File: src/rtl/approx_mult_mon_pkg.sv
// Shared types and width constants for the approximate-multiplier error monitor.
package approx_mult_mon_pkg;

    localparam int W_DEF = 8;
    localparam int CNT_W = 32;

    typedef enum logic [1:0] {IDLE, RUN, DRAIN, DONE} mon_state_e;

    // Product width, and accumulator widths sized so 2^32-1 samples cannot overflow.
    function automatic int prod_w(input int w);
        return 2 * w;
    endfunction

    function automatic int sum_abs_w(input int w);
        return 2 * w + CNT_W;
    endfunction

    function automatic int sum_ed_w(input int w);
        return 2 * w + CNT_W + 1;
    endfunction

endpackage

File: src/rtl/approx_mult_err_mon_pipe.sv
// Two-stage datapath: operand capture, then exact product with signed and absolute
// error distance against the approximate product.
module err_mon_pipe
    import approx_mult_mon_pkg::*;
#(
    parameter int W = W_DEF
) (
    input  logic                 clk,
    input  logic                 rst,
    input  logic                 in_valid,
    input  logic [W-1:0]         a,
    input  logic [W-1:0]         b,
    input  logic [2*W-1:0]       p_apprx,
    output logic                 s0_valid,
    output logic                 out_valid,
    output logic signed [2*W:0]  ed,
    output logic [2*W-1:0]       abs_ed,
    output logic                 err
);

    localparam int PW = prod_w(W);

    function automatic logic [PW-1:0] magnitude(input logic signed [PW:0] v);
        logic signed [PW:0] m;
        m = (v < 0) ? -v : v;
        return m[PW-1:0];
    endfunction

    logic          vld_p0, vld_p1;
    logic [W-1:0]  a_p0, b_p0;
    logic [PW-1:0] p_p0, exact_p1, p_p1;

    always_ff @(posedge clk or posedge rst) begin
        if (rst) begin
            vld_p0 <= 1'b0;
            vld_p1 <= 1'b0;
        end else begin
            vld_p0 <= in_valid;
            vld_p1 <= vld_p0;
        end
    end

    // Stage p0: operands captured on handshake
    always_ff @(posedge clk) begin
        if (in_valid) begin
            a_p0 <= a;
            b_p0 <= b;
            p_p0 <= p_apprx;
        end
    end

    // Stage p1: exact product alongside the approximate one
    always_ff @(posedge clk) begin
        if (vld_p0) begin
            exact_p1 <= PW'(a_p0) * PW'(b_p0);
            p_p1     <= p_p0;
        end
    end

    assign ed        = $signed({1'b0, exact_p1}) - $signed({1'b0, p_p1});
    assign abs_ed    = magnitude(ed);
    assign err       = (ed != '0);
    assign s0_valid  = vld_p0;
    assign out_valid = vld_p1;

endmodule

File: src/rtl/approx_mult_err_mon.sv
// Error-metric monitor: run FSM, sample counter and ER/MED/max accumulators.
// Optional signed error-sum accumulator enabled by ERR_MON_SIGNED_ED_EN.
module approx_mult_err_mon
    import approx_mult_mon_pkg::*;
#(
    parameter int          W         = W_DEF,
    parameter int unsigned N_SAMPLES = 1000000
) (
    input  logic                          clk,
    input  logic                          rst,
    input  logic                          start,
    input  logic                          in_valid,
    output logic                          in_ready,
    input  logic [W-1:0]                  a,
    input  logic [W-1:0]                  b,
    input  logic [2*W-1:0]                p_apprx,
    output logic                          busy,
    output logic                          done,
    output logic [CNT_W-1:0]              sample_count,
    output logic [CNT_W-1:0]              err_count,
    output logic [2*W+CNT_W-1:0]          sum_abs_ed,
    output logic [2*W-1:0]                max_ed,
    output logic signed [2*W+CNT_W:0]     sum_ed
);

    localparam int PW  = prod_w(W);
    localparam int SAW = sum_abs_w(W);
    localparam int SEW = sum_ed_w(W);

    mon_state_e state, state_nxt;

    logic                hs, clear, last_acc;
    logic                pipe_s0_vld, pipe_vld, pipe_err;
    logic signed [PW:0]  pipe_ed;
    logic [PW-1:0]       pipe_abs;

    assign hs       = in_valid & in_ready;
    assign last_acc = in_valid && (sample_count == CNT_W'(N_SAMPLES - 1));

    err_mon_pipe #(.W(W)) u_pipe (
        .clk       (clk),
        .rst       (rst),
        .in_valid  (hs),
        .a         (a),
        .b         (b),
        .p_apprx   (p_apprx),
        .s0_valid  (pipe_s0_vld),
        .out_valid (pipe_vld),
        .ed        (pipe_ed),
        .abs_ed    (pipe_abs),
        .err       (pipe_err)
    );

    always_ff @(posedge clk or posedge rst) begin
        if (rst) state <= IDLE;
        else     state <= state_nxt;
    end

    // DRAIN ends on the edge where the final sample leaves stage p1 into the accumulators
    always_comb begin
        state_nxt = state;
        clear     = 1'b0;
        in_ready  = 1'b0;
        busy      = 1'b0;
        done      = 1'b0;
        unique case (state)
            IDLE: begin
                if (start) begin
                    clear     = 1'b1;
                    state_nxt = RUN;
                end
            end
            RUN: begin
                in_ready = 1'b1;
                busy     = 1'b1;
                if (last_acc) state_nxt = DRAIN;
            end
            DRAIN: begin
                busy = 1'b1;
                if (pipe_vld && !pipe_s0_vld) state_nxt = DONE;
            end
            DONE: begin
                done = 1'b1;
                if (start) begin
                    clear     = 1'b1;
                    state_nxt = RUN;
                end
            end
            default: state_nxt = IDLE;
        endcase
    end

    always_ff @(posedge clk or posedge rst) begin
        if (rst) begin
            sample_count <= '0;
            err_count    <= '0;
            sum_abs_ed   <= '0;
            max_ed       <= '0;
        end else if (clear) begin
            sample_count <= '0;
            err_count    <= '0;
            sum_abs_ed   <= '0;
            max_ed       <= '0;
        end else begin
            if (hs) sample_count <= sample_count + 1'b1;
            if (pipe_vld) begin
                if (pipe_err) err_count <= err_count + 1'b1;
                sum_abs_ed <= sum_abs_ed + SAW'(pipe_abs);
                if (pipe_abs > max_ed) max_ed <= pipe_abs;
            end
        end
    end

`ifdef ERR_MON_SIGNED_ED_EN
    always_ff @(posedge clk or posedge rst) begin
        if (rst)           sum_ed <= '0;
        else if (clear)    sum_ed <= '0;
        else if (pipe_vld) sum_ed <= sum_ed + SEW'(pipe_ed);
    end
`else
    logic unused_ed;
    assign unused_ed = ^pipe_ed;
    assign sum_ed    = '0;
`endif

endmodule

File: config.mk
export PLATFORM = asap7
export DESIGN_NAME = approx_mult_err_mon
export DESIGN_NICKNAME = d
export VERILOG_FILES = /design/src/rtl/approx_mult_mon_pkg.sv /design/src/rtl/approx_mult_err_mon_pipe.sv /design/src/rtl/approx_mult_err_mon.sv
export SDC_FILE = /design/constraint.sdc
export NUM_CORES = 1
export LEC_CHECK = 0
export BUFFER_PORTS_ARGS = -buffer_cell BUFx2_ASAP7_75t_R
export CAP_MARGIN = 40
export CORE_MARGIN = 1
export CORE_UTILIZATION = 61
export CORNER = WC
export CTS_CLUSTER_SIZE = 8
export DETAILED_ROUTE_END_ITERATION = 10
export GPL_TIMING_DRIVEN = 0
export PLACE_DENSITY = 0.85
export SETUP_SLACK_MARGIN = 50.0
export SLEW_MARGIN = 20
export SYNTH_ARGS = -nofsm -noshare
export SYNTH_HDL_FRONTEND = slang
export SYNTH_SLANG_ARGS = --single-unit
File: constraint.sdc
# times in ps, capacitances in fF
create_clock -name clk -period 3520 [get_ports clk]
set_clock_uncertainty 10 [all_clocks]
set_input_delay 704 -clock clk [delete_from_list [all_inputs] [get_ports clk]]
set_output_delay 704 -clock clk [all_outputs]
set_load 0.5 [all_outputs]
==> flow_summary.toml, run 1 <==
[outcome]
status = "finished clean"

[timing]
tns_ps = 0
rsz0062_at_grt = "no"
relSlewSlack_pct = 44.7
worstMarginPinSlew_ps = 177
setup_viol_count_final = 0
period_needed_ps = 1491
max_freq_ghz = 0.670
post-route-period-util_pct = 42.4
slew_viol_final = 0
final-hold-violation-count = 0

[global_routing]
grt_pass1_wl_um = 6610
grt_overflow_total = 0
grt_max_degree = 32
grt_util_all_layers_pct = 11.9
grt_pass1_vias = 14200

[logic_synthesis]
syn_area_per_cell_um2 = 0.128
synth_cell_types = 46
synth_top_cell_area_share_pct = 24.0
ys_seq_area_share_pct = 32.9
synth.area.top_cells = "DFFASRHQNx1 24%, XNOR2x2 9.1%, DFFHQNx1 8.9%, INVx1 5.0%, BUFx2 4.4%"
yosys_warnings = 1
syn_area_um2 = 209
ys_seq_elements = 196
postSynthCellCount = 1637
synth_top_area_cell = "DFFASRHQNx1"

[layout]
layout-drive-gt1-share_pct = 39.2
diodes = 0
area_delta_synth_final_pct = 14.9
nets = 2078
postLayoutCoreUtil_pct = 70.8

[hold_path]
hold_class = "register to register"
min_to = "sum_abs_ed[12]"
hold_start = "sum_abs_ed[12]"
hold_depth = 1

[place]
place.gp.congestion = 0.611
dp_hpwl_um = 3330
portBuffers = 165

[pwr]
p_leak_uw = 2.66
ir_worst_vdd_mv = 0.772
p_per_area_nw_per_um2 = 1690

[clocking]
cts.path.max_buffers = 2
ctsRootBufferMaster = "BUFx4"
numCtsBuffers = 17
hold_buffers = 0
cts_resized = 0
cts_tree = "built"
post-cts-setup-buffers = 0
htreeDepth = 4
clock_sinks = 196
clkLatencyLatePin_ps = 131
clk_pin_slew_ps = 27

[setup_path]
ff2ff_setup_slack_ps = 2220
crit_fanout = 4
r2r-start = "u_pipe.p_p1[0]"
cp_data_required_time_ps = 3599
path_class = "input port to register"
critPathArrivalTime_ps = 1570
r2r_cells = 26
reg2reg_to = "sum_abs_ed[40]"
cp-end-kind = "register"
cp-start-kind = "input port"

[die]
die_w_um = 20.5
std_cell_rows = 68
dieArea_um2 = 420
ios = 216
start_util_pct = 61.6
core_area_um2 = 339
die_h_um = 20.5

[routing]
viasPerCell = 6.96
first_pass_iters = 4
ant_nets = 0
wl_per_cell_um = 1.89
vias = 15000
drt-initial-drc-count = 342
wl_um = 4080
drc = 0

[run]
maxCapViolations = 0
-- where the power goes --
part | switching (uW) | internal [uW]
Combinational | 135 | 158
Clock | 19.9 | 20.7
Sequential | 9.86 | 59.1
Total | 164 | 238
-- critical path, cell delays in order --
cell and delay [ps]:
BUFx2 23, INVx1 12, OR3x1 61, OR3x1 67, OR3x1 61, OR2x2 47, OR3x1 57, OR2x2 47
OR5x1 83, OR5x1 98, OR3x1 68, OR3x1 63, OR2x2 50, OR3x1 53, XNOR2x2 46, AND2x2 28
-- through the flow --
| stage | power (uW) | cells | hold slack [ps] | cell area [um2] | worst slack [ps] |
|---|---|---|---|---|---|
| final | 405 | 2154 | 74.5 | 240 | 2029 |
| after global routing | 420 | 2154 | 79.7 | 240 | 2026 |
| after global placement | 359 | 2117 | 73.3 | 233 | 1925 |
| after CTS | 404 | 2154 | 74.4 | 240 | 2039 |
| after detailed placement | 364 | 2122 | 74.6 | 234 | 1912 |
| after floorplan | 331 | 1816 | 69.4 | 217 | 1987 |
-- cell usage after synthesis, drive strengths merged --
cell       count
AO22           7
XNOR2        123
AO31           2
OA31           7
OAI22          5
AO211          3
OAI21         49
OA211         45
AND4          17
AO221          4
FA            37
INV          243
OR2           60
AOI211         1
AO32           5
AO21          79
NAND2         99
AND3          72
MAJ           30
OA21          57
AOI22          7
DFFHQN        64
AND2          92
NOR2          85
OA22           6
NAND3          1
OR3           78
XOR2          27
AOI21         12
BUF          133
TIEHI          1
OR4           18
TIELO          1
DFFASRHQN    132
AO222          2
AND5           6
OR5           18
OA222          1
OA221          1
NOR3           7
-- flip-flops by register name (all words and copies together), names as in the netlist, 8 cells and up --
name             cells
u_pipe.exact_p1     16
u_pipe.a_p0          8
u_pipe.p_p1         16
err_count           32
u_pipe.b_p0          8
sum_abs_ed          48
sample_count        32
max_ed              16
u_pipe.p_p0         16
-- layout by cell type, fill, tap and decap left out, types with 7 or more instances in the layout --
master / n
XNOR2x2: 119
OR4x1: 18
AND4x1: 17
NAND2x1: 99
AND2x2: 90
AOI21x1: 12
AOI22x1: 7
AND3x1: 71
OR3x1: 78
DFFHQNx1: 64
INVx1: 240
TIELOx1: 49
TIEHIx1: 132
NOR3x1: 7
MAJx2: 30
OAI21x1: 49
AO22x1: 7
OA21x2: 57
BUFx10: 18
FAx1: 37
OR2x2: 60
AO21x1: 79
NOR2x1: 85
XOR2x2: 27
OR5x1: 18
BUFx2: 292
DFFASRHQNx1: 132
OA211x2: 45
OA31x2: 7
-- worst max path at each step --
stage	from	endpoint	slack (ps)
2_1_floorplan	in_valid	sample_count[31]	1987
3_3_place_gp	in_valid	sample_count[31]	1925
3_5_place_dp	in_valid	sample_count[31]	1912
4_1_cts	in_valid	sample_count[31]	2039
5_1_grt	in_valid	sample_count[31]	2026
6_report	in_valid	sample_count[31]	2029
-- layer usage --
| layer | wire [um] | GRT usage (%) | vias to the layer above | part of all wire, % |
|---|---|---|---|---|
| M6 | 0 | 0 | 0 | 0 |
| M4 | 402 | 3.15 | 154 | 9.9 |
| M2 | 1340 | 25.0 | 8174 | 33 |
| M3 | 2190 | 26.9 | 918 | 54 |
| M5 | 140 | 2.72 | 0 | 3.4 |
| M1 | - | - | 5755 | - |
| M7 | 0 | 0 | - | 0 |
-- cells by family after synthesis --
family / after synthesis / synth area share (%)
flip-flops: 196 / 32.9
other: 2 / 0.0419
XOR/XNOR: 150 / 11.6
AO/OA/AOI/OAI: 293 / 16.0
buffers and inverters: 376 / 9.88
adder cells (fa/ha/maj): 67 / 5.50
AND/OR/NAND/NOR: 553 / 24.1
-- layout make-up --
type | count | area (um2)
buffer | 133 | 9.97
inverter | 243 | 10.7
clock inverter | 10 | 1.65
sequential | 196 | 68.7
fill | 1715 | 99.1
timing repair buffer | 170 | 13.5
tie | 181 | 7.92
multi-input combinational | 1063 | 119
clock buffer | 22 | 4.20
tap | 136 | 3.97
(Power assumes the default switching activity.)
==> run 2: changes to the inputs <==
- CORE_UTILIZATION: 61 -> 59
- PLACE_DENSITY: 0.85 -> 0.83
- clock period: 3520 -> 1398 ps (I/O delays scaled with it)
==> flow_summary.toml, run 2 (synthesized netlist as in run 1, its figures left out) <==
[outcome]
status = "finished clean"

[setup_path]
cp_data_required_time_ps = 1484
ff2ff_setup_slack_ps = 98
path_class = "register to register"
r2r-start = "u_pipe.exact_p1[0]"
crit_fanout = 10
cp-end-kind = "register"
r2r_cells = 25
reg2reg_to = "sum_abs_ed[40]"
critPathArrivalTime_ps = 1386
cp-start-kind = "register"

[layout]
largest_register_ffs = 48
regMostFlops = "sum_abs_ed"
area_delta_synth_final_pct = 15.1
fill_cells = 1827
final_common_cell = "BUFx2"
layout-drive-gt1-share_pct = 39.3
postLayoutCoreUtil_pct = 68.9
multi_input_area_um2 = 119
seq_area_um2 = 68.7
final_cell_mix = "295 x BUFx2, 240 x INVx1, 132 x DFFASRHQNx1, 132 x TIEHIx1, 119 x XNOR2x2"
nets = 2081
reg_top3 = "sum_abs_ed: 48 flops, err_count: 32 flops, sample_count: 32 flops"
diodes = 0
final_cells = 2159

[timing]
period_needed_ps = 1300
tns_ps = 0
post-route-period-util_pct = 93.0
rsz0062_at_grt = "no"
final-hold-violation-count = 0
max_freq_ghz = 0.769
setup_viol_count_final = 0
relSlewSlack_pct = 47.4
fin_ws_ps = 97.8
worstMarginPinSlew_ps = 168
slew_viol_final = 0

[global_routing]
grtUsagem4_pct = 2.63
m2_usage_pct = 24.0
grt_pass1_vias = 14100
grt_max_degree = 33
grt_util_all_layers_pct = 11.5
top_usage_layer = "M3"
grt_pass1_wl_um = 6600
grt_overflow_total = 0
m3_usage_pct = 25.8

[die]
die_w_um = 20.8
core_area_um2 = 349
std_cell_rows = 69
die_h_um = 20.8
dieArea_um2 = 433
ios = 216
start_util_pct = 59.8

[clocking]
htreeDepth = 4
cts.path.max_buffers = 2
numCtsBuffers = 17
clk_pin_slew_ps = 29
hold_buffers = 0
cts_tree = "built"
clkLatencyLatePin_ps = 132
cts_resized = 0
ctsRootBufferMaster = "BUFx4"
clock_sinks = 196
post-cts-setup-buffers = 0

[place]
dp.cells = 2124
dp_hpwl_um = 3330
place_ws_ps = 99.1
place.gp.congestion = 0.601
portBuffers = 165

[hold_path]
hold_class = "register to register"
min_to = "sum_abs_ed[12]"
hold_depth = 1
hold_start = "sum_abs_ed[12]"

[routing]
first_pass_iters = 4
drt-initial-drc-count = 296
wl_um = 4090
wl_per_cell_um = 1.89
viasPerCell = 6.94
ant_nets = 0
drc = 0
vias = 15000

[pwr]
p_leak_uw = 2.66
p_switching_uw = 416
switching_share_pct = 41.0
p_per_area_nw_per_um2 = 4220
p_int_uw = 597
combPwrFrac_pct = 72.8
total_power_uw = 1020
p_clk_share_pct = 10.0
share_seq_of_total_power_pct = 17.1
ir_worst_vdd_mv = 1.96

[run]
maxCapViolations = 0
==> run 2: cell types whose count changed in the layout (fill, tap and decap cells not counted), sizes merged <==
cell	delta
CKINVDC	+1
INV	+1
BUF	+1
==> run 2: layout make-up <==
cell class                 instances  share of cell area, %
multi-input combinational       1063                   49.7
sequential                       196                   28.6
timing repair buffer             173                   5.70
inverter                         243                   4.45
buffer                           133                   4.15
tie                              181                   3.29
tap                              138                   1.67
clock buffer                      20                   1.59
clock inverter                    12                  0.904
==> run 2: through the flow <==
stage | hold WS, ps | instance area, um2
floorplan | 69.4 | 217
global placement | 73.3 | 233
detailed placement | 78.8 | 234
CTS | 78.5 | 240
global route | 81.1 | 240
finish | 79.0 | 240
==> run 2: routing by layer <==
layer / share of wire [%] / vias to the layer above / routed length, um
M3: 54 / 923 / 2190
M2: 33 / 8163 / 1360
M6: 0 / 0 / 0
M7: 0 / - / 0
M1: - / 5763 / -
M4: 9.7 / 145 / 397
M5: 3.4 / 0 / 139
==> run 2: power groups by stage <==
stage,logic (uW),registers (uW),clock network (uW)
floorplan,657,173,0
global placement,724,177,0
detailed placement,735,177,0
CTS,737,174,102
global route,771,176,106
finish,740,174,102
==> run 2: worst max path at each step <==
stage	depth (start not counted)	slack (ps)	from	endpoint
finish	25	98	u_pipe.exact_p1[0]	sum_abs_ed[40]
global route	25	52	u_pipe.exact_p1[0]	sum_abs_ed[40]
CTS	26	91	u_pipe.p_p1[0]	sum_abs_ed[40]
detailed placement	26	99	u_pipe.p_p1[0]	sum_abs_ed[40]
global placement	26	114	u_pipe.p_p1[0]	sum_abs_ed[40]
floorplan	26	172	u_pipe.p_p1[0]	sum_abs_ed[40]
==> run 2: worst max-delay path, cell delays in order, from the launching register on <==
cell      delay [ps]
DFFHQNx1         115
AND2x2            55
FAx1              63
OR2x2             55
OA21x2            34
OA211x2           44
OAI21x1           39
OA21x2            52
BUFx6f            32
AND2x2            33
XNOR2x2           49
INVx1             27
FAx1              39
INVx1             32
MAJx2             50
MAJx2             48
OA211x2           53
OR5x1             67
OA211x2           59
OR5x1             75
AND2x4            48
OR3x1             59
BUFx6f            41
OAI21x1           18
OA211x2           41
BUFx3             24
==> run 3: changes to the inputs <==
- CORE_ASPECT_RATIO: unset -> 1.4
- SYNTH_HIERARCHICAL: unset -> 1
- SYNTH_MINIMUM_KEEP_SIZE: unset -> 0
==> flow_summary.toml, run 3 <==
[outcome]
status = "finished clean"

[layout]
regMostFlops = "sum_abs_ed"
nets = 2113
final_cell_mix = "292 x BUFx2, 238 x INVx1, 132 x DFFASRHQNx1, 132 x TIEHIx1, 131 x XNOR2x2"
layout-drive-gt1-share_pct = 37.9
reg_top3 = "sum_abs_ed: 48 flops, err_count: 32 flops, sample_count: 32 flops"
final_common_cell = "BUFx2"
largest_register_ffs = 48
fill_cells = 1874
area_delta_synth_final_pct = 16.0
diodes = 0

[routing]
wl_per_cell_um = 1.95
ant_nets = 0
first_pass_iters = 4
wl_um = 4320
vias = 15300
drt-initial-drc-count = 318
drc = 0
viasPerCell = 6.90

[setup_path]
path_buf_inv = 4
slowest_delay_ps = 107
cp-end-kind = "register"
path_class = "register to register"
critPathArrivalTime_ps = 1375
cpLargestDelayFamily = "compound AO/OA/AOI/OAI gates"
cp_data_required_time_ps = 1469
crit_fanout = 10
cp-start-kind = "register"
crit_slowest_cell = "DFFHQNx1"

[die]
std_cell_rows = 82
ios = 216
core_area_um2 = 353
start_util_pct = 59.9
die_w_um = 18.0
die_h_um = 24.4
dieArea_um2 = 439

[timing]
period_needed_ps = 1304
setup_viol_count_final = 0
relSlewSlack_pct = 35.3
worstMarginPinSlew_ps = 207
tns_ps = 0
post-route-period-util_pct = 93.3
rsz0062_at_grt = "no"
whs_ps = 79.5
max_freq_ghz = 0.767
final-hold-violation-count = 0
slew_viol_final = 0

[global_routing]
grt_pass1_vias = 14600
grt_max_degree = 32
grt_pass1_wl_um = 6930
grt_overflow_total = 0
grt_util_all_layers_pct = 12.0

[clocking]
ctsRootBufferMaster = "BUFx8"
cts_tree = "built"
clkLatencyLatePin_ps = 118
htreeDepth = 4
clock_sinks = 196
numCtsBuffers = 17
clk_pin_slew_ps = 21
cts.path.max_buffers = 2

[logic_synthesis]
syn_area_um2 = 211
syn_area_per_cell_um2 = 0.127
postSynthCellCount = 1668
yosys_warnings = 33

[place]
portBuffers = 166
dp_hpwl_um = 3500
place.gp.congestion = 0.579

[hold_path]
hold_class = "register to register"

[pwr]
ir_worst_vdd_mv = 4.13
p_leak_uw = 2.67
p_per_area_nw_per_um2 = 4090

[run]
maxCapViolations = 0
[run 3: area by class of cell]
class	instances	area, um2	share of cell area, %
Buffer	126	9.42	3.84
Clock buffer	17	5.31	2.16
Clock inverter	15	2.46	1.00
Inverter	241	10.6	4.33
Multi-Input combinational cell	1102	123	50.0
Sequential cell	196	68.7	28.0
Tap cell	164	4.78	1.95
Tie cell	181	7.92	3.23
Timing Repair Buffer	172	13.5	5.49
[run 3: report_power, final]
part	switching, uW	internal, uW
clock network	59.0	70.0
logic	308	374
registers	31.8	159
[run 3: layer usage]
layer  GRT usage, %  wire length, um  up-vias
M7                0                0        -
M6                0                0        0
M5             3.25              148        0
M4             2.90              426      153
M3             28.4             2440      964
M2             23.0             1300     8332
M1                -                -     5828
[run 3: what timing repair did]
action	in CTS	in global routing
hold buffers	0	0
setup endpoints to repair	0	20
gates resized for setup	0	2
setup buffers	0	2
[run 3: path summary, 6_finish.rpt]
path / from / to / slack [ps] / cells past startpoint
max: u_pipe/exact_p1[5] / max_ed[3] / 94 / 26
min: u_pipe/exact_p1[0] / u_pipe/exact_p1[0] / 80 / 1
max reg2reg: u_pipe/exact_p1[5] / max_ed[3] / 94 / 26
min reg2reg: u_pipe/exact_p1[0] / u_pipe/exact_p1[0] / 80 / 1
max in group asynchronous: rst / max_ed[5] / 1044 / 4
min in group asynchronous: rst / u_pipe/s0_valid / 168 / 2
[run 3: stage by stage]
| step | area (um2) | worst slack (ps) | std cells | total power [uW] | utilization [%] |
|---|---|---|---|---|---|
| after detailed placement | 237 | 66.0 | 2180 | 871 | 67.3 |
| after CTS | 245 | 57.6 | 2212 | 1000 | 69.5 |
| after global routing | 245 | 66.3 | 2214 | 1040 | 69.5 |
| after global placement | 236 | 65.6 | 2176 | 861 | 66.9 |
| after floorplan | 219 | 154 | 1846 | 787 | - |
| final | 245 | 94.0 | 2214 | 1000 | 69.5 |
